`src/rtl/sobel_pkg.sv`:
```
// Shared types and geometry constants for the Sobel frame sequencer.
// A tile is a 4x4 input window yielding a 2x2 block of magnitude pixels.
package sobel_pkg;

  typedef enum logic [2:0] {
    IDLE     = 3'd0,
    REQ      = 3'd1,
    LOAD     = 3'd2,
    WAIT_PIX = 3'd3,
    DONE     = 3'd4
  } seq_state_t;

  localparam int TILE_DIM      = 4;
  localparam int TILE_STRIDE   = 2;
  localparam int PIX_PER_TILE  = 4;
  // A 3x3 kernel loses one pixel on each side, so the output image is 2 narrower.
  localparam int KERNEL_BORDER = 2;

endpackage

```
`src/rtl/sobel_tile_addr_gen.sv`:
```
// Tile origin counters plus output-address arithmetic for the pixel currently
// being collected (k selects the (dx,dy) position inside the 2x2 output block).
module sobel_tile_addr_gen
  import sobel_pkg::*;
#(
  parameter int DIM_W  = 8,
  parameter int ADDR_W = 16
) (
  input  logic              clk,
  input  logic              n_rst,
  input  logic              clear,
  input  logic              advance,
  input  logic [DIM_W-1:0]  cfg_w,
  input  logic [DIM_W-1:0]  cfg_h,
  input  logic [1:0]        k,
  output logic [DIM_W-1:0]  tile_x,
  output logic [DIM_W-1:0]  tile_y,
  output logic              last_tile,
  output logic [ADDR_W-1:0] pix_addr
);

  logic [DIM_W-1:0]  last_x_s;
  logic [DIM_W-1:0]  last_y_s;
  logic [ADDR_W-1:0] row_s;
  logic [ADDR_W-1:0] col_s;
  logic [ADDR_W-1:0] stride_s;

  assign last_x_s  = cfg_w - DIM_W'(TILE_DIM);
  assign last_y_s  = cfg_h - DIM_W'(TILE_DIM);
  assign last_tile = (tile_x == last_x_s) && (tile_y == last_y_s);

  // k is dy-major: bit 1 selects the row offset, bit 0 the column offset.
  assign row_s    = ADDR_W'(tile_y) + ADDR_W'(k[1]);
  assign col_s    = ADDR_W'(tile_x) + ADDR_W'(k[0]);
  assign stride_s = ADDR_W'(cfg_w) - ADDR_W'(KERNEL_BORDER);
  assign pix_addr = (row_s * stride_s) + col_s;

  // Raster walk of tile origins: step right, wrap to next tile row at the right edge.
  always_ff @(posedge clk or negedge n_rst) begin
    if (!n_rst) begin
      tile_x <= '0;
      tile_y <= '0;
    end else if (clear) begin
      tile_x <= '0;
      tile_y <= '0;
    end else if (advance) begin
      if (tile_x == last_x_s) begin
        tile_x <= '0;
        tile_y <= tile_y + DIM_W'(TILE_STRIDE);
      end else begin
        tile_x <= tile_x + DIM_W'(TILE_STRIDE);
        tile_y <= tile_y;
      end
    end else begin
      tile_x <= tile_x;
      tile_y <= tile_y;
    end
  end

endmodule

```
`src/rtl/sobel_frame_sequencer.sv`:
```
// Frame-level controller: fetches each tile, pulses the buffer load, collects
// four magnitude pixels per tile and tags them with output-image addresses.
module sobel_frame_sequencer
  import sobel_pkg::*;
#(
  parameter int PIX_W   = 4,
  parameter int DIM_W   = 8,
  parameter int ADDR_W  = 16,
  parameter int TIMEOUT = 255
) (
  input  logic              clk,
  input  logic              n_rst,
  input  logic              start,
  input  logic              abort,
  input  logic [DIM_W-1:0]  cfg_width,
  input  logic [DIM_W-1:0]  cfg_height,
  output logic              tile_req,
  output logic [DIM_W-1:0]  tile_x,
  output logic [DIM_W-1:0]  tile_y,
  input  logic              tile_ack,
  output logic              load_enable,
  input  logic              pix_valid,
  input  logic [PIX_W-1:0]  pix_in,
  output logic              out_valid,
  output logic [ADDR_W-1:0] out_addr,
  output logic [PIX_W-1:0]  out_pixel,
  output logic              busy,
  output logic              frame_done,
  output logic              err_cfg,
  output logic              err_timeout
);

  localparam int WD_W = $clog2(TIMEOUT + 1);

  seq_state_t        state_r;
  logic [DIM_W-1:0]  cfg_w_r;
  logic [DIM_W-1:0]  cfg_h_r;
  logic [1:0]        k_r;
  logic [WD_W-1:0]   wd_r;
  logic              tile_req_r;
  logic              load_enable_r;
  logic              out_valid_r;
  logic [ADDR_W-1:0] out_addr_r;
  logic [PIX_W-1:0]  out_pixel_r;
  logic              busy_r;
  logic              frame_done_r;
  logic              err_cfg_r;
  logic              err_timeout_r;

  logic              cfg_ok_s;
  logic              accept_s;
  logic              pix_take_s;
  logic              tile_end_s;
  logic              advance_s;
  logic              last_tile_s;
  logic [ADDR_W-1:0] pix_addr_s;

  assign cfg_ok_s   = ~cfg_width[0] & ~cfg_height[0] &
                      (cfg_width  >= DIM_W'(TILE_DIM)) &
                      (cfg_height >= DIM_W'(TILE_DIM));
  assign accept_s   = (state_r == IDLE) & start & ~abort & cfg_ok_s;
  assign pix_take_s = (state_r == WAIT_PIX) & pix_valid;
  assign tile_end_s = pix_take_s & (k_r == 2'(PIX_PER_TILE - 1));
  assign advance_s  = tile_end_s & ~last_tile_s & ~abort;

  sobel_tile_addr_gen #(
    .DIM_W  (DIM_W),
    .ADDR_W (ADDR_W)
  ) u_addr_gen (
    .clk       (clk),
    .n_rst     (n_rst),
    .clear     (accept_s),
    .advance   (advance_s),
    .cfg_w     (cfg_w_r),
    .cfg_h     (cfg_h_r),
    .k         (k_r),
    .tile_x    (tile_x),
    .tile_y    (tile_y),
    .last_tile (last_tile_s),
    .pix_addr  (pix_addr_s)
  );

  // Sequencer FSM with watchdog and registered outputs; abort overrides every state.
  always_ff @(posedge clk or negedge n_rst) begin
    if (!n_rst) begin
      state_r       <= IDLE;
      cfg_w_r       <= '0;
      cfg_h_r       <= '0;
      k_r           <= 2'd0;
      wd_r          <= '0;
      tile_req_r    <= 1'b0;
      load_enable_r <= 1'b0;
      out_valid_r   <= 1'b0;
      out_addr_r    <= '0;
      out_pixel_r   <= '0;
      busy_r        <= 1'b0;
      frame_done_r  <= 1'b0;
      err_cfg_r     <= 1'b0;
      err_timeout_r <= 1'b0;
    end else begin
      load_enable_r <= 1'b0;
      frame_done_r  <= 1'b0;
      err_cfg_r     <= 1'b0;
      err_timeout_r <= 1'b0;
      // A pixel accepted this cycle is emitted even if abort arrives alongside it.
      out_valid_r   <= pix_take_s;
      if (pix_take_s) begin
        out_addr_r  <= pix_addr_s;
        out_pixel_r <= pix_in;
      end else begin
        out_addr_r  <= out_addr_r;
        out_pixel_r <= out_pixel_r;
      end

      if (abort) begin
        state_r    <= IDLE;
        tile_req_r <= 1'b0;
        busy_r     <= 1'b0;
      end else begin
        case (state_r)
          IDLE: begin
            if (start && cfg_ok_s) begin
              cfg_w_r    <= cfg_width;
              cfg_h_r    <= cfg_height;
              state_r    <= REQ;
              tile_req_r <= 1'b1;
              busy_r     <= 1'b1;
            end else if (start) begin
              err_cfg_r  <= 1'b1;
            end else begin
              state_r    <= IDLE;
            end
          end
          REQ: begin
            if (tile_ack) begin
              state_r       <= LOAD;
              tile_req_r    <= 1'b0;
              load_enable_r <= 1'b1;
            end else begin
              state_r       <= REQ;
            end
          end
          LOAD: begin
            state_r <= WAIT_PIX;
            k_r     <= 2'd0;
            wd_r    <= '0;
          end
          WAIT_PIX: begin
            if (pix_valid) begin
              wd_r <= '0;
              k_r  <= k_r + 2'd1;
              if (tile_end_s && last_tile_s) begin
                state_r      <= DONE;
                frame_done_r <= 1'b1;
              end else if (tile_end_s) begin
                state_r    <= REQ;
                tile_req_r <= 1'b1;
              end else begin
                state_r    <= WAIT_PIX;
              end
            end else if (wd_r == WD_W'(TIMEOUT - 1)) begin
              err_timeout_r <= 1'b1;
              state_r       <= IDLE;
              busy_r        <= 1'b0;
            end else begin
              wd_r <= wd_r + WD_W'(1);
            end
          end
          DONE: begin
            state_r <= IDLE;
            busy_r  <= 1'b0;
          end
          default: begin
            state_r    <= IDLE;
            tile_req_r <= 1'b0;
            busy_r     <= 1'b0;
          end
        endcase
      end
    end
  end

  assign tile_req    = tile_req_r;
  assign load_enable = load_enable_r;
  assign out_valid   = out_valid_r;
  assign out_addr    = out_addr_r;
  assign out_pixel   = out_pixel_r;
  assign busy        = busy_r;
  assign frame_done  = frame_done_r;
  assign err_cfg     = err_cfg_r;
  assign err_timeout = err_timeout_r;

endmodule

```
`config.mk`:
```
export PLATFORM = ihp-sg13g2
export DESIGN_NAME = sobel_frame_sequencer
export DESIGN_NICKNAME = d
export VERILOG_FILES = /design/src/rtl/sobel_pkg.sv /design/src/rtl/sobel_tile_addr_gen.sv /design/src/rtl/sobel_frame_sequencer.sv
export SDC_FILE = /design/constraint.sdc
export NUM_CORES = 1
export LEC_CHECK = 0
export BUFFER_PORTS_ARGS = -buffer_cell sg13g2_buf_4
export CAP_MARGIN = 10
export CORE_AREA = 20 20 228 231
export CTS_BUF_LIST = sg13g2_buf_4
export DETAILED_ROUTE_END_ITERATION = 12
export DIE_AREA = 0 0 248 251
export PLACE_DENSITY = 0.51
export REMOVE_ABC_BUFFERS = 1
export SLEW_MARGIN = 25
export SYNTH_ARGS = -nofsm -noshare
export SYNTH_HDL_FRONTEND = slang
export SYNTH_SLANG_ARGS = --single-unit
```
`constraint.sdc`:
```
create_clock -name clk -period 3.8 [get_ports clk]
set_clock_uncertainty 0.2 [all_clocks]
set_input_delay 0.76 -clock clk [delete_from_list [all_inputs] [get_ports clk]]
set_output_delay 0.76 -clock clk [all_outputs]
set_load 0.01 [all_outputs]
```
`ihp-sg13g2_excerpts/config.mk`:
```
# From ihp-sg13g2/config.mk (excerpt)
# The design's config.mk overrides what is set with ?=.
export DONT_USE_CELLS += \
sg13g2_lgcp_1 \
sg13g2_sighold \
sg13g2_slgcp_1 \
sg13g2_dfrbp_2
export CORE_MARGIN ?= 17.5
export PLACE_DENSITY ?= 0.65
export MIN_ROUTING_LAYER    ?= Metal2
export MAX_ROUTING_LAYER    ?= Metal5
```
`ihp-sg13g2_excerpts/tech.lef`:
```
# From ihp-sg13g2/lef/sg13g2_tech.lef (excerpt)
LAYER Metal2
  TYPE ROUTING ;
  DIRECTION VERTICAL ;
  PITCH 0.48 ;
  WIDTH 0.20 ;
END Metal2
LAYER Metal3
  TYPE ROUTING ;
  DIRECTION HORIZONTAL ;
  PITCH 0.42 ;
  WIDTH 0.20 ;
END Metal3
LAYER Metal4
  TYPE ROUTING ;
  DIRECTION VERTICAL ;
  PITCH 0.48 ;
  WIDTH 0.20 ;
END Metal4
LAYER Metal5
  TYPE ROUTING ;
  DIRECTION HORIZONTAL ;
  PITCH 0.42 ;
  WIDTH 0.20 ;
END Metal5
# From ihp-sg13g2/lef/sg13g2_stdcell.lef (excerpt)
SITE CoreSite
  CLASS CORE ;
  SIZE 0.48 BY 3.78 ;
END CoreSite
```
`ihp-sg13g2_excerpts/setRC.tcl`:
```
# From ihp-sg13g2/setRC.tcl (excerpt)
# Resistance in kohm and capacitance in pF, per um of wire. Final timing uses extracted values instead.
set_layer_rc -layer Metal2 -resistance 2.53519E-03 -capacitance 1.69121E-04
set_layer_rc -layer Metal3 -resistance 1.54329E-03 -capacitance 1.82832E-04
set_layer_rc -layer Metal4 -resistance 6.31424E-04 -capacitance 1.66454E-04
set_layer_rc -layer Metal5 -resistance 6.84051E-04 -capacitance 8.57431E-05
set_wire_rc -signal -resistance 2.07259E-03 -capacitance 1.73072E-04
set_wire_rc -clock -resistance 2.48603E-03 -capacitance 1.44812E-04
```
`ihp-sg13g2_excerpts/cells.lib`:
```
/* An excerpt, not the whole library; the values are those that the flow read. Cells: for some kinds
   of gate, the type with the most total area after synthesis (run 1). Some cells of the worst setup
   path after layout (run 1) are included. Some of that path's arcs have their delay table, with
   only the index points near the path's slews and loads. Of an arc's conditions, only those that
   set its delay on the path are kept. Other cells, attributes and tables are omitted. */
/* ihp-sg13g2/lib/sg13g2_stdcell_typ_1p20V_25C.lib */
library (sg13g2_stdcell_typ_1p20V_25C) {
  delay_model : table_lookup;
  capacitive_load_unit (1,pf);
  leakage_power_unit : "1pW";
  time_unit : "1ns";
  voltage_unit : "1V";
  nom_temperature : 25;
  nom_voltage : 1.2;
  operating_conditions (sg13g2_stdcell_typ_1p20V_25C) {
    process : 1;
    temperature : 25;
    voltage : 1.2;
  }
  lu_table_template (TIMING_DELAY_7x7ds1) {
    variable_1 : input_net_transition;
    variable_2 : total_output_net_capacitance;
  }
  cell (sg13g2_a221oi_1) {
    area : 14.5152;
    pin (Y) {
      direction : "output";
      function : "!((A1*A2)+(B1*B2)+C1)";
      max_capacitance : 0.3;
      timing () {
        related_pin : "A1";
        timing_sense : negative_unate;
        timing_type : combinational;
        when : "(A2 * B1 * !B2 * !C1)";
        cell_rise (TIMING_DELAY_7x7ds1) {
          index_1 ("0.0186, 0.0966, 0.174");
          index_2 ("0.001, 0.0234, 0.039");
          values ( \
            "0.10679, 0.30735, 0.444921", \
            "0.135137, 0.3378, 0.475713", \
            "0.154811, 0.360753, 0.498959" \
          );
        }
      }
    }
    pin (A1) {
      direction : "input";
      capacitance : 0.00296655;
    }
    pin (A2) {
      direction : "input";
      capacitance : 0.00300247;
    }
    pin (B1) {
      direction : "input";
      capacitance : 0.00292453;
    }
    pin (B2) {
      direction : "input";
      capacitance : 0.00302059;
    }
    pin (C1) {
      direction : "input";
      capacitance : 0.0028559;
    }
  }
  cell (sg13g2_buf_2) {
    area : 9.072;
    pin (X) {
      direction : "output";
      function : "A";
      max_capacitance : 0.6;
      timing () {
        related_pin : "A";
        timing_sense : positive_unate;
        timing_type : combinational;
        cell_rise (TIMING_DELAY_7x7ds1) {
          index_1 ("0.0966, 0.174");
          index_2 ("0.001, 0.0468");
          values ( \
            "0.0935084, 0.164723", \
            "0.117733, 0.190429" \
          );
        }
      }
    }
    pin (A) {
      direction : "input";
      capacitance : 0.00261926;
    }
  }
  cell (sg13g2_dfrbpq_1) {
    area : 48.9888;
    cell_leakage_power : 510.516;
    pin (Q) {
      direction : "output";
      function : "IQ";
      max_capacitance : 0.3;
    }
    pin (CLK) {
      direction : "input";
      capacitance : 0.00276968;
    }
    pin (D) {
      direction : "input";
      capacitance : 0.00141962;
    }
    pin (RESET_B) {
      direction : "input";
      capacitance : 0.00508666;
    }
    ff (IQ,IQN) {
      clear : "RESET_B'";
      clocked_on : "CLK";
      next_state : "D";
    }
  }
  cell (sg13g2_dfrbpq_2) {
    area : 50.8032;
    pin (Q) {
      direction : "output";
      function : "IQ";
      max_capacitance : 0.6;
      timing () {
        related_pin : "CLK";
        timing_sense : non_unate;
        timing_type : rising_edge;
        cell_fall (TIMING_DELAY_7x7ds1) {
          index_1 ("0.0186, 0.0966");
          index_2 ("0.001, 0.0468");
          values ( \
            "0.166796, 0.229169", \
            "0.204373, 0.266674" \
          );
        }
      }
    }
    pin (CLK) {
      direction : "input";
      capacitance : 0.00277906;
    }
    pin (D) {
      direction : "input";
      capacitance : 0.00142328;
    }
    pin (RESET_B) {
      direction : "input";
      capacitance : 0.00513072;
    }
    ff (IQ,IQN) {
      clear : "RESET_B'";
      clocked_on : "CLK";
      next_state : "D";
    }
  }
  cell (sg13g2_nand3_1) {
    area : 9.072;
    pin (Y) {
      direction : "output";
      function : "!(A*B*C)";
      max_capacitance : 0.3;
      timing () {
        related_pin : "C";
        timing_sense : negative_unate;
        timing_type : combinational;
        cell_fall (TIMING_DELAY_7x7ds1) {
          index_1 ("0.0186, 0.0966, 0.174");
          index_2 ("0.001, 0.0234");
          values ( \
            "0.0571511, 0.192513", \
            "0.0828929, 0.223763", \
            "0.099889, 0.250183" \
          );
        }
      }
    }
    pin (A) {
      direction : "input";
      capacitance : 0.00287977;
    }
    pin (B) {
      direction : "input";
      capacitance : 0.00300949;
    }
    pin (C) {
      direction : "input";
      capacitance : 0.00297917;
    }
  }
  cell (sg13g2_o21ai_1) {
    area : 9.072;
    cell_leakage_power : 126.64;
    pin (Y) {
      direction : "output";
      function : "!((A1+A2)*B1)";
      max_capacitance : 0.3;
      timing () {
        related_pin : "A1";
        timing_sense : negative_unate;
        timing_type : combinational;
        cell_rise (TIMING_DELAY_7x7ds1) {
          index_1 ("0.0186, 0.0966, 0.174");
          index_2 ("0.001, 0.0234");
          values ( \
            "0.0668415, 0.223627", \
            "0.0953483, 0.256032", \
            "0.113884, 0.283765" \
          );
        }
      }
    }
    pin (A1) {
      direction : "input";
      capacitance : 0.00337155;
    }
    pin (A2) {
      direction : "input";
      capacitance : 0.0033406;
    }
    pin (B1) {
      direction : "input";
      capacitance : 0.00320963;
    }
  }
  cell (sg13g2_xnor2_1) {
    area : 14.5152;
    cell_leakage_power : 194.767;
    pin (Y) {
      direction : "output";
      function : "!(A^B)";
      max_capacitance : 0.3;
      timing () {
        related_pin : "A";
        timing_sense : non_unate;
        timing_type : combinational;
        cell_rise (TIMING_DELAY_7x7ds1) {
          index_1 ("0.0186, 0.0966");
          index_2 ("0.001, 0.0234, 0.039");
          values ( \
            "0.0543961, 0.186415, 0.276347", \
            "0.0819378, 0.218583, 0.308879" \
          );
        }
      }
    }
    pin (A) {
      direction : "input";
      capacitance : 0.00562179;
    }
    pin (B) {
      direction : "input";
      capacitance : 0.00508831;
    }
  }
}
```
; The excerpt's cells in the synthesized netlist (run 1)
[synth_cell_usage]
columns = cell, n, area_um2
row1 = dfrbpq_1, 70, 3429.2
row2 = o21ai_1, 157, 1424.3
row3 = xnor2_1, 87, 1262.8
row4 = nand3_1, 54, 489.9
row5 = a221oi_1, 31, 450.0
row6 = buf_2, 10, 90.7
row7 = types not in the excerpt (29), 854, 7838.6
row8 = total, 1263, 14985.5

; Slew, load and delay along the final worst setup path (run 1)
; With extracted wires. A load is pins plus wire; the timer also models wire resistance, so a delay can differ from the table's value at that load.
[layout_path_start]
path_type = register to register
launch_clk_at_ns = 0.3002
[layout_arcs]
columns = cell, pins, edge_in_out, wire_delay_in_ns, in_slew_ns, fanout, output_load_pF, arc_delay_ns
row1 = dfrbpq_2, CLK -> Q, rise -> fall, 0.0000, 0.0498, 6, 0.0309, 0.2223
row2 = buf_1, A -> X, fall -> fall, 0.0004, 0.0598, 2, 0.0101, 0.0928
row3 = o21ai_1, A2 -> Y, fall -> rise, 0.0001, 0.0408, 4, 0.0200, 0.2018
row4 = o21ai_1, A1 -> Y, rise -> fall, 0.0002, 0.2242, 2, 0.0075, 0.1332
row5 = buf_1, A -> X, fall -> fall, 0.0001, 0.0833, 1, 0.0108, 0.1044
row6 = a221oi_1, A1 -> Y, fall -> rise, 0.0002, 0.0433, 1, 0.0068, 0.1674
row7 = buf_2, A -> X, rise -> rise, 0.0001, 0.1516, 2, 0.0125, 0.1288
row8 = xnor2_1, A -> Y, rise -> rise, 0.0002, 0.0411, 2, 0.0119, 0.1270
row9 = xor2_1, A -> X, rise -> fall, 0.0001, 0.1295, 5, 0.0238, 0.1915
row10 = a221oi_1, A2 -> Y, fall -> rise, 0.0001, 0.1560, 1, 0.0073, 0.2220
row11 = nand3_1, A -> Y, rise -> fall, 0.0001, 0.1597, 1, 0.0042, 0.1056
row12 = nand4_1, A -> Y, fall -> rise, 0.0000, 0.0804, 2, 0.0071, 0.0683
row13 = nand3_1, C -> Y, rise -> fall, 0.0000, 0.0573, 3, 0.0113, 0.1335
row14 = nand2b_1, A_N -> Y, fall -> fall, 0.0001, 0.1190, 1, 0.0084, 0.1324
row15 = a221oi_1, B2 -> Y, fall -> rise, 0.0001, 0.0757, 1, 0.0072, 0.1845
row16 = a221oi_1, C1 -> Y, rise -> fall, 0.0001, 0.1565, 2, 0.0116, 0.1030
row17 = buf_2, A -> X, fall -> fall, 0.0002, 0.1122, 4, 0.0159, 0.1227
row18 = nand3_1, A -> Y, fall -> rise, 0.0001, 0.0388, 2, 0.0076, 0.0519
row19 = nand3_1, B -> Y, rise -> fall, 0.0001, 0.0553, 3, 0.0156, 0.1561
row20 = o21ai_1, A1 -> Y, fall -> rise, 0.0003, 0.1499, 1, 0.0066, 0.1497
row21 = a21oi_2, A1 -> Y, rise -> fall, 0.0001, 0.1078, 3, 0.0122, 0.0941
row22 = o21ai_1, A1 -> Y, fall -> rise, 0.0002, 0.0660, 2, 0.0120, 0.1620
row23 = a21oi_2, A2 -> Y, rise -> fall, 0.0001, 0.1544, 1, 0.0078, 0.0995
row24 = xor2_1, A -> X, fall -> fall, 0.0001, 0.0563, 1, 0.0044, 0.1110
row25 = o21ai_1, A2 -> Y, fall -> rise, 0.0000, 0.0523, 1, 0.0018, 0.0772
[layout_capture]
t_arrival_ns = 3.6459
required_time_ns = 3.7835
setup_slack_ns = 0.1377

==> qor.txt, run 1 <==
======================================================================================
Post-Syn Area                                                               15000 um^2
Sink Count                                                                          70
Remaining antenna violation count                                                    0
Die outline height                                                              251 um
Die Span X                                                                      248 um
MaxCap Viol Count                                                                    0
DR WL/cell                                                                     25.9 um
Boundary Pins                                                                       69
Unrepaired setup endpoints after global routing                                    yes
Achievable Freq                                                              0.273 GHz
Area share of and/or/nand/nor cells after synthesis                              0.304
Half-perimeter wire length of the detailed placement result                    30.3 mm
CTS Hold Bufs                                                                        0
Number of antenna violations at the first check in global routing                    0
Final Slew Violations                                                                0
Layout filler cell count                                                          2886
Synthesized-area fraction occupied by ao, oa, aoi and oai cells                  0.231
Top library cells by usage in the layout, fill and taps aside             sg13g2_buf_1 (190), sg13g2_o21ai_1 (157), sg13g2_nand2_1 (154), sg13g2_nor2_1 (111), sg13g2_buf_4 (88)
Overall die area                                                            62200 um^2
Actual transition at the worst max-transition pin                               436 ps
CTS H-tree depth                                                                     4
Initial drt markers                                                                521
Status                                                                    complete, but fails checks
Weighted congestion reported at the end of routability-driven placement          0.509
Wire length of the first global-routing pass                                   57.9 mm
Net Sw Frac                                                                      0.376
Worst reg-to-reg path cell count                                                    24
Placed standard-cell area                                                   16300 um^2
Number of vias in the routed layout                                               9315
Crit path launch type                                                         register
Net switching power figure                                                   0.00132 W
Multiplexer area fraction after synthesis                                       0.0304
Leak pwr                                                                       1680 nW
Number of distinct library cells after synthesis                                    35
Final antenna diode count                                                            0
Post-Layout Inst Area                                                       17300 um^2
Final-report hold violation count                                                    0
Part of the total power dissipated in the clock network                          0.111
Multi-input gate area in the final layout                                   10400 um^2
XOR/XNOR share of the synthesized area                                           0.125
Crit path required time                                                        3780 ps
Core Region                                                                 43200 um^2
Part of the cycle the worst path needs                                           0.964
Pwr Density                                                                203 nW/um^2
Cell depth of the worst min-delay path                                               1
Gate power share                                                                 0.507
Total Nets Final                                                                  1489
Clock insertion delay at the later pin of the skew report                       320 ps
Total Metal3 wirelength after detailed routing                                 17.5 mm
Most common cell after layout, fill and taps aside                        sg13g2_buf_1
Tmin final                                                                     3660 ps
Instance count of the mapped netlist                                              1263
Detailed-routing wirelength on Metal2                                          18.7 mm
Worst vdd ir                                                                   4.69 mV
Endpoint arrival time on the critical path                                     3650 ps
Metal4 WL                                                                      1.87 mm
Path class of the lowest-slack min-delay path                               reg -> reg
Count of synthesis-stage warnings from yosys                                         1
Normalized max-slew margin                                                       0.826
Clock tree root driver cell                                               sg13g2_buf_4
Violations in the final reports                                           max-fanout violations
Pins over their fanout limit                                                         1
Via count of the first global-routing pass                                        9086
Crit path capture type                                                        register
Relative area change from synthesis to final layout                              15.2%
Well-Tap Cells                                                                       0
Fin Setup TNS                                                                     0 ps
Final routed DRC violation total                                                     0
Cell-internal power                                                          0.00218 W
Largest family of logic cells by synthesized area                         simple AND/OR/NAND/NOR gates
Register cell area after layout                                              3440 um^2
DR vias/cell                                                                      6.33
Placement Rows                                                                      55
Avg Cell Area, Syn                                                           11.9 um^2
CTS Buf Count                                                                       17
Finish-stage setup viols                                                             0
Setup slack after layout                                                        138 ps
Clock-pin transition on the worst setup and hold timing paths                    60 ps
Port buffer count                                                                   66
Sequential group share of total power                                            0.383
Worst Path Max Fanout                                                                6
DR top layer                                                                    Metal5
Worst slack at placement                                                       69.7 ps
Share of layout cells above drive strength 1                                     0.103
GRT Resource Usage Total                                                        0.0790
Startpoint-to-endpoint class of the critical path                           reg -> reg
Clock tree from TritonCTS                                                         done
Number of optimization iterations in the first detailed-route pass                   4
Final global-route overflow total                                                    0
Number of register bits inferred by synthesis                                       70
Fraction of the yosys area taken by sequential cells                             0.229
Clock Path Buffers                                                                   2
Post-Route WL                                                                  38.1 mm
Effective utilization at floorplan                                               0.347
Pin count of the biggest net entering global routing                                17
======================================================================================
==> synth_stat cells (all sizes together) <==
cell type / instances / share of area
nand4: 23 / 0.017
and3: 7 / 0.0059
dfrbpq: 70 / 0.23
or4: 4 / 0.0039
a22oi: 37 / 0.027
or3: 5 / 0.0042
or2: 14 / 0.0085
o21ai: 157 / 0.095
xor2: 42 / 0.041
a21oi: 91 / 0.057
and4: 3 / 0.0029
and2: 42 / 0.025
a21o: 27 / 0.023
nor2: 115 / 0.056
nand2: 155 / 0.075
xnor2: 87 / 0.084
nor4: 11 / 0.0087
nor2b: 24 / 0.015
inv: 47 / 0.017
nand2b: 41 / 0.025
nand3: 54 / 0.033
tielo: 1 / 0.00048
nand3b: 9 / 0.0076
nor3: 26 / 0.017
buf: 115 / 0.063
a221oi: 31 / 0.030
mux2: 25 / 0.030
==> power by group through the flow <==
stage | registers (W) | clock network, W | logic (W)
after floorplan | 0.00143 | 0 | 0.000918
after global placement | 0.00135 | 0 | 0.00162
after detailed placement | 0.00135 | 0 | 0.00162
after CTS | 0.00134 | 0.000404 | 0.00163
after global routing | 0.00136 | 0.000439 | 0.00195
final | 0.00134 | 0.000388 | 0.00178
==> stage by stage <==
stage               total power, W  cells  hold slack [ps]  utilization
floorplan                  0.00234   1149             55.3            -
CTS                        0.00336   1413             79.5        0.384
global placement           0.00297   1386             66.5        0.377
finish                     0.00350   1471             78.3        0.400
detailed placement         0.00297   1386             67.4        0.377
global route               0.00375   1471             96.8        0.400
==> per-layer routing <==
layer | track usage | vias up
Metal5 | 0 | -
Metal3 | 0.133 | 272
Metal4 | 0.00157 | 4
Metal2 | 0.187 | 4246
Metal1 | - | 4793
==> final timing paths <==
kind                             from           end  slack (ps)
min in group asynchronous       n_rst   out_addr[4]         470
setup reg to reg           cfg_w_r[2]  out_addr[14]         140
hold / removal             cfg_h_r[0]    cfg_h_r[0]          80
max in group asynchronous       n_rst    cfg_w_r[7]        2150
hold reg to reg            cfg_h_r[0]    cfg_h_r[0]          80
setup / recovery           cfg_w_r[2]  out_addr[14]         140
==> registers in the layout, summed over array words and instances (netlist names) <==
signal,flops
cfg_h_r,8
frame_done,1
err_cfg,1
out_pixel,4
load_enable,1
tile_req,1
u_addr_gen.tile_y,7
err_timeout,1
cfg_w_r,8
k_r,2
busy,1
out_valid,1
u_addr_gen.tile_x,7
state_r,3
wd_r,8
out_addr,16
==> worst max-delay path, cell delays in order (launching register included) <==
cell             delay (ps)
sg13g2_dfrbpq_2         220
sg13g2_buf_1             90
sg13g2_o21ai_1          200
sg13g2_o21ai_1          130
sg13g2_buf_1            100
sg13g2_a221oi_1         170
sg13g2_buf_2            130
sg13g2_xnor2_1          130
sg13g2_xor2_1           190
sg13g2_a221oi_1         220
sg13g2_nand3_1          110
sg13g2_nand4_1           70
sg13g2_nand3_1          130
sg13g2_nand2b_1         130
sg13g2_a221oi_1         180
sg13g2_a221oi_1         100
sg13g2_buf_2            120
sg13g2_nand3_1           50
sg13g2_nand3_1          160
sg13g2_o21ai_1          150
sg13g2_a21oi_2           90
sg13g2_o21ai_1          160
sg13g2_a21oi_2          100
sg13g2_xor2_1           110
sg13g2_o21ai_1           80
==> logic make-up (layout without fill, tap and decap cells) <==
logic type | Yosys count | count (layout)
DFF | 70 | 70
and+or+nand+nor | 533 | 533
other | 1 | 2
xor gates and xnor gates | 129 | 129
muxes | 25 | 25
AOI/OAI and AO/OA | 343 | 343
buffers and inverters | 162 | 369
==> area by class of cell <==
| cell class | count | share of cell area |
|---|---|---|
| inverters | 47 | 0.0149 |
| multi-input cells | 1030 | 0.603 |
| clock inverters | 10 | 0.00315 |
| tie cells | 2 | 0.000841 |
| flip-flops and latches | 70 | 0.199 |
| clock buffers | 17 | 0.0143 |
| repair buffers | 295 | 0.165 |
==> repair_timing <==
action	CTS	global route
setup endpoints to repair	0	5
gates resized for setup	0	55
endpoints found under the hold margin	0	0
setup buffers	0	58
(Power assumes the default switching activity.)
==> run 2, diff against run 1 <==
Settings changed: CELL_PAD_IN_SITES_DETAIL_PLACEMENT set to 1, CELL_PAD_IN_SITES_GLOBAL_PLACEMENT set to 1, CORE_AREA 20 20 228 231 to 20 20 198 201, DIE_AREA 0 0 248 251 to 0 0 218 221, PLACE_DENSITY 0.51 to 0.84.
==> run 2 against run 1 <==
The run still ends with max-fanout violations unresolved. Hold slack improved by 5.7 ps. Combinational power rose by 5%. Core utilization rose by 15 points. Cell count fell by 0.82%. Sequential power barely moved. Register-to-register slack got worse by 120 ps. Count of clock-buffer cells in the layout did not move. Critical path depth did not move. Routed wire length rose by 7.1%. Critical path type unchanged. Highest routed layer unchanged.
==> qor.txt, run 2 (synthesis results as in run 1) <==
======================================================================================
Remaining antenna violation count                                                    0   unchanged
Crit path launch type                                                         register
Effective utilization at floorplan                                               0.475   +0.128
Initial drt markers                                                                598   +15%
Post-Layout Inst Area                                                       17200 um^2   -0.40%
Clock tree root driver cell                                               sg13g2_buf_4
Path class of the lowest-slack min-delay path                               reg -> reg
Number of vias in the routed layout                                               9797   +5.2%
Placed standard-cell area                                                   16100 um^2   -1.0%
Layout filler cell count                                                          2421   -16%
Half-perimeter wire length of the detailed placement result                    31.0 mm   +2.5%
Final antenna diode count                                                            0   unchanged
Tmin final                                                                     3790 ps   +124 ps
Pins over their fanout limit                                                         1   unchanged
Number of antenna violations at the first check in global routing                    0   unchanged
Max FFs per register                                                                16   unchanged
CTS Hold Bufs                                                                        0   unchanged
Status                                                                    complete, but fails checks
Overall die area                                                            48200 um^2   -23%
DR vias/cell                                                                      6.71   +6.0%
Worst-case register-to-register setup slack                                      10 ps   -120 ps
Total Metal3 wirelength after detailed routing                                 16.9 mm   -3.0%
Wire length of the first global-routing pass                                   60.0 mm   +3.6%
Crit path required time                                                        3780 ps   about the same
Clock Path Buffers                                                                   2   unchanged
Clock-pin transition on the worst setup and hold timing paths                    50 ps   about the same
Pin count of the biggest net entering global routing                                17   unchanged
Metal4 WL                                                                      2.31 mm   +24%
Relative area change from synthesis to final layout                              14.7%
Startpoint-to-endpoint class of the critical path                           reg -> reg
Boundary Pins                                                                       69   unchanged
Clock insertion delay at the later pin of the skew report                       300 ps   -20 ps
Sink Count                                                                          70   unchanged
Leak pwr                                                                        810 nW   -52%
DR WL/cell                                                                     28.0 um   +8.0%
Share of layout cells above drive strength 1                                     0.112   +0.00975
Detailed-routing wirelength on Metal2                                          21.5 mm   +15%
Total Nets Final                                                                  1477   -0.81%
Setup slack after layout                                                       14.0 ps   -124 ps
Die outline height                                                              221 um   -12%
Normalized max-slew margin                                                       0.779   -0.0472
Final global-route overflow total                                                    0   unchanged
Pwr Density                                                                209 nW/um^2   +2.8%
Crit path capture type                                                        register
Weighted congestion reported at the end of routability-driven placement          0.549   +8.0%
Final Slew Violations                                                                0   unchanged
Final routed DRC violation total                                                     0   unchanged
Well-Tap Cells                                                                       0   unchanged
MaxCap Viol Count                                                                    0   unchanged
Most common cell after layout, fill and taps aside                        sg13g2_buf_1
Worst Path Max Fanout                                                                5   -1
CTS Buf Count                                                                       17   unchanged
Placement Rows                                                                      47   -15%
Die Span X                                                                      218 um   -12%
Top library cells by usage in the layout, fill and taps aside             sg13g2_buf_1 (178), sg13g2_o21ai_1 (157), sg13g2_nand2_1 (151), sg13g2_nor2_1 (109), sg13g2_buf_4 (89)
Finish-stage setup viols                                                             0   unchanged
Number of optimization iterations in the first detailed-route pass                   5   +1
Clock tree from TritonCTS                                                         done
Worst slack at placement                                                       -206 ps   -276 ps
CTS H-tree depth                                                                     4   unchanged
Hold Slack                                                                     84.0 ps   +5.66 ps
Final-report hold violation count                                                    0   unchanged
Post-Route WL                                                                  40.8 mm   +7.1%
Actual transition at the worst max-transition pin                               554 ps   +118 ps
Achievable Freq                                                              0.264 GHz   -3.3%
Worst vdd ir                                                                   4.62 mV   -1.5%
Core Region                                                                 31600 um^2   -27%
Unrepaired setup endpoints after global routing                                    yes
Fraction of the core area covered by cells at the end of the flow                0.545   +0.145
Violations in the final reports                                           max-fanout violations
Part of the cycle the worst path needs                                           0.996   +0.0325
GRT Resource Usage Total                                                         0.105   +0.0258
Endpoint arrival time on the critical path                                     3770 ps   +120 ps
Via count of the first global-routing pass                                        9299   +2.3%
Port buffer count                                                                   66   unchanged
Fin Setup TNS                                                                     0 ps   unchanged
======================================================================================
run 2: changes by cell type in the layout (fill, tap and decap cells not counted), sizes merged:
cell / delta
buf: -12
run 2: final cells by class:
class                   instances  area, um^2  area share
tie cells                       2        14.5    0.000844
clock inverters                10        54.4     0.00317
multi-input cells            1030       10400       0.607
clock buffers                  17         247      0.0144
inverters                      47         259      0.0151
repair buffers                283        2740       0.159
flip-flops and latches         70        3440       0.200
run 2: path summary, 6_finish.rpt:
path | startpoint | to | depth (start not counted)
setup / recovery | cfg_w_r[2] | out_addr[14] | 24
hold / removal | cfg_h_r[0] | cfg_h_r[0] | 1
setup reg to reg | cfg_w_r[2] | out_addr[14] | 24
hold reg to reg | cfg_h_r[0] | cfg_h_r[0] | 1
max in group asynchronous | n_rst | cfg_w_r[6] | 4
min in group asynchronous | n_rst | out_pixel[3] | 1
run 2: report_power, final:
group	switching, W	total [W]	internal [W]
logic	0.00108	0.00187	0.000793
clock network	0.000206	0.000377	0.000171
registers	0.000116	0.00134	0.00123
total	0.00140	0.00359	0.00219
run 2: repair_timing:
action / CTS / global route
setup buffers: 6 / 61
endpoints found under the setup margin: 4 / 6
resized for setup: 2 / 62
pin swaps: 7 / 69
run 2: routing by layer:
layer	part of all wire	track usage	vias to the layer above
Metal1	-	-	4768
Metal2	0.53	0.270	4651
Metal3	0.42	0.161	367
Metal4	0.057	0.00121	11
Metal5	0.0012	0	-
run 2: stage by stage:
step                total power [W]  instances
floorplan                   0.00234       1149
global placement            0.00292       1366
detailed placement          0.00298       1366
CTS                         0.00337       1399
global route                0.00381       1459
finish                      0.00359       1459
run 2: worst max-delay path: stages (launching register included):
cell and delay (ps):
sg13g2_dfrbpq_2 240, sg13g2_buf_1 120, sg13g2_nor4_2 290, sg13g2_buf_1 140
sg13g2_mux2_1 190, sg13g2_xnor2_1 190, sg13g2_xor2_1 200, sg13g2_nand3_1 150
sg13g2_a21oi_2 130, sg13g2_buf_2 110, sg13g2_o21ai_1 60, sg13g2_nand4_1 60
sg13g2_buf_2 100, sg13g2_nand3_1 120, sg13g2_or2_1 130, sg13g2_a221oi_1 130
sg13g2_a221oi_1 110, sg13g2_o21ai_1 160, sg13g2_nand3_1 160, sg13g2_o21ai_1 150
sg13g2_a21oi_2 100, sg13g2_o21ai_1 130, sg13g2_a21oi_1 100, sg13g2_xor2_1 110
sg13g2_o21ai_1 80
==> run 3, diff against run 2 <==
Settings changed: ABC_AREA set to 1, CORE_AREA 20 20 198 201 to 20 20 179 182, DIE_AREA 0 0 218 221 to 0 0 199 202, PLACE_DENSITY 0.84 to 0.85.
==> run 3 against run 2 <==
The run still ends with max-fanout violations unresolved. Cell count is 23% lower. Hold slack improved by 16 ps. Die area down 17%. Highest routed layer is now Metal4.
==> qor.txt, run 3 <==
======================================================================================
Status                                                                    complete, but fails checks
Violations in the final reports                                           max-fanout violations
Placement Rows                                                                      42   -11%
Well-Tap Cells                                                                       0   unchanged
Clock insertion delay at the later pin of the skew report                       290 ps   about the same
Max FFs per register                                                                16   unchanged
Crit path capture type                                                        register
Achievable Freq                                                              0.288 GHz   +8.9%
CTS H-tree depth                                                                     4   unchanged
Boundary Pins                                                                       69   unchanged
Dominant cell by count in the synthesized netlist                         sg13g2_nand2_1
Leak pwr                                                                        688 nW   -15%
GRT Resource Usage Total                                                        0.0826   -0.0223
Detailed-routing wirelength on Metal2                                          13.7 mm   -36%
Clock-pin transition on the worst setup and hold timing paths                    50 ps   about the same
Source of the worst hold timing path                                      out_addr[15]
Most used DFF post-synth                                                  sg13g2_dfrbpq_1
Worst vdd ir                                                                   5.36 mV   +16%
Post-Route WL                                                                  24.9 mm   -39%
Top library cells by usage in the layout, fill and taps aside             sg13g2_nand2_1 (189), sg13g2_inv_1 (146), sg13g2_nor2_1 (125), sg13g2_nand3_1 (98), sg13g2_buf_4 (84)
Crit path launch type                                                         register
Area share of the largest cell type after synthesis                              0.293   +0.0641
Number of register bits inferred by synthesis                                       70   unchanged
Layout filler cell count                                                          1949   -19%
Die Span X                                                                      199 um   -8.7%
Count of synthesis-stage warnings from yosys                                         1   unchanged
Startpoint-to-endpoint class of the critical path                           reg -> reg
Number of vias in the routed layout                                               6379   -35%
Pwr Density                                                                289 nW/um^2   +38%
CTS Hold Bufs                                                                        0   unchanged
Weighted congestion reported at the end of routability-driven placement          0.524   -4.7%
Hold Slack                                                                      100 ps   +16.3 ps
Effective utilization at floorplan                                               0.465   -0.00955
Worst stage delay on the critical path                                          230 ps   -60 ps
Share of layout cells above drive strength 1                                     0.110   -0.00267
Path class of the lowest-slack min-delay path                               reg -> reg
Clock tree from TritonCTS                                                         done
CTS Buf Count                                                                       17   unchanged
Metal4 WL                                                                       879 um   -62%
Instance count of the mapped netlist                                              1016   -20%
Pins over their fanout limit                                                         1   unchanged
Post-Syn Area                                                               11700 um^2   -22%
Start of the worst register-to-register path                                cfg_w_r[1]
Final Slew Violations                                                                0   unchanged
Standard cell with the maximum stage delay on the critical path           sg13g2_dfrbpq_1
Crit path required time                                                        3780 ps   about the same
Half-perimeter wire length of the detailed placement result                    20.7 mm   -33%
Biggest area contributors in the synthesized netlist                      sg13g2_dfrbpq_1 (29%), sg13g2_nand2_1 (12%), sg13g2_xnor2_1 (9.4%), sg13g2_nor2_1 (7.8%), sg13g2_nand3_1 (7.6%)
Finish-stage setup viols                                                             0   unchanged
Endpoint arrival time on the critical path                                     3460 ps   -310 ps
Start point of the critical path                                            cfg_w_r[1]
Count of placed standard cells in the final layout, fillers left out              1130   -23%
Instance count after placement with tap cells included                            1087   -20%
DR vias/cell                                                                      5.65   -16%
Relative area change from synthesis to final layout                              11.9%
Most common cell after layout, fill and taps aside                        sg13g2_nand2_1
Normalized max-slew margin                                                       0.841   +0.0621
Final-report hold violation count                                                    0   unchanged
Sink Count                                                                          70   unchanged
Pin count of the biggest net entering global routing                                17   unchanged
Die outline height                                                              202 um   -8.6%
DR WL/cell                                                                     22.0 um   -21%
Total Metal3 wirelength after detailed routing                                 10.4 mm   -39%
Synth top cells by count                                                  sg13g2_nand2_1 (189), sg13g2_inv_1 (136), sg13g2_nor2_1 (126), sg13g2_nand3_1 (98), sg13g2_xnor2_1 (76)
Part of the cycle the worst path needs                                           0.914   -0.0818
Tmin final                                                                     3480 ps   -311 ps
Remaining antenna violation count                                                    0   unchanged
Number of optimization iterations in the first detailed-route pass                   4   -1
Number of distinct library cells after synthesis                                    31   -11%
Fraction of the yosys area taken by sequential cells                             0.293   +0.0641
Placed standard-cell area                                                   12700 um^2   -21%
Most Frequent Cell on Critical Path                                       sg13g2_nand3_1
Core Region                                                                 25100 um^2   -20%
Initial drt markers                                                                247   -59%
Actual transition at the worst max-transition pin                               398 ps   -156 ps
Clock Path Buffers                                                                   2   unchanged
Number of antenna violations at the first check in global routing                    0   unchanged
Avg Cell Area, Syn                                                           11.5 um^2   -2.9%
Clock tree root driver cell                                               sg13g2_buf_4
Final global-route overflow total                                                    0   unchanged
Power after layout                                                           0.00379 W   +5.5%
Post-Layout Inst Area                                                       13100 um^2   -24%
Final routed DRC violation total                                                     0   unchanged
Total Nets Final                                                                  1148   -22%
Port buffer count                                                                   66   unchanged
MaxCap Viol Count                                                                    0   unchanged
Setup slack after layout                                                        325 ps   +311 ps
Overall die area                                                            40200 um^2   -17%
Final antenna diode count                                                            0   unchanged
Post-synthesis cell type with the largest combined area                   sg13g2_dfrbpq_1
Wire length of the first global-routing pass                                   39.6 mm   -34%
Via count of the first global-routing pass                                        6623   -29%
Worst slack at placement                                                        204 ps   +411 ps
Worst Path Max Fanout                                                                8   +3
======================================================================================
run 3: cell count changes after synthesis, moves of 21 or more:
cell,delta
sg13g2_a21o_1,-21
sg13g2_a21oi_1,-30
sg13g2_a221oi_1,-31
sg13g2_a22oi_1,-30
sg13g2_and2_1,-31
sg13g2_buf_1,-76
sg13g2_inv_1,+89
sg13g2_nand2_1,+34
sg13g2_nand2_2,+23
sg13g2_nand3_1,+44
sg13g2_o21ai_1,-110
run 3: critical path, delay by kind of cell (launching register included):
family / cells / cell delay (ps)
AO/OA/AOI/OAI: 2 / 300
buffers and inverters: 2 / 260
flip-flops: 1 / 230
AND/OR/NAND/NOR: 29 / 2390
run 3: timing repair:
item | 4_1_cts | 5_1_grt
setup endpoints to repair | 0 | 4
setup buffers | 0 | 16
resized for setup | 0 | 3
run 3: kinds of logic after synthesis:
| family | after synthesis | share of synthesized area |
|---|---|---|
| flops | 70 | 0.293 |
| mux | 9 | 0.0140 |
| other cells | 1 | 0.000620 |
| buf+inv | 168 | 0.0863 |
| simple gates | 547 | 0.384 |
| compound gates | 117 | 0.0936 |
| xor+xnor | 104 | 0.129 |
run 3: final timing paths:
check	end	slack, ps	depth (start not counted)
hold reg to reg	out_addr[15]	100	2
setup reg to reg	out_addr[15]	320	33
hold / removal	out_addr[15]	100	2
min in group asynchronous	wd_r[4]	450	1
setup / recovery	out_addr[15]	320	33
max in group asynchronous	u_addr_gen.tile_y[7]	2100	5
run 3: area by class of cell:
type                            count  area [um^2]  area share
Multi-Input combinational cell    777         7260       0.554
Tie cell                            2         14.5     0.00111
Clock buffer                       17          247      0.0188
Clock inverter                     10         54.4     0.00416
Timing Repair Buffer              115         1330       0.102
Inverter                          139          762      0.0582
Sequential cell                    70         3430       0.262
run 3: report_power, final:
part	internal (W)	total (W)	switching, W
Sequential	0.00125	0.00138	0.000129
Combinational	0.000871	0.00205	0.00118
Clock	0.000171	0.000358	0.000186
Total	0.00229	0.00379	0.00150
run 3: per-stage QoR:
stage,setup TNS (ps),util
global route,-93.7,0.521
detailed placement,0,0.504
CTS,0,0.516
global placement,0,0.504
finish,0,0.521
floorplan,0,-
run 3: routing by layer:
metal	vias up	part of all wire	GRT usage
Metal3	108	0.42	0.129
Metal5	-	0	0
Metal1	3481	-	-
Metal2	2790	0.55	0.209
Metal4	0	0.035	0
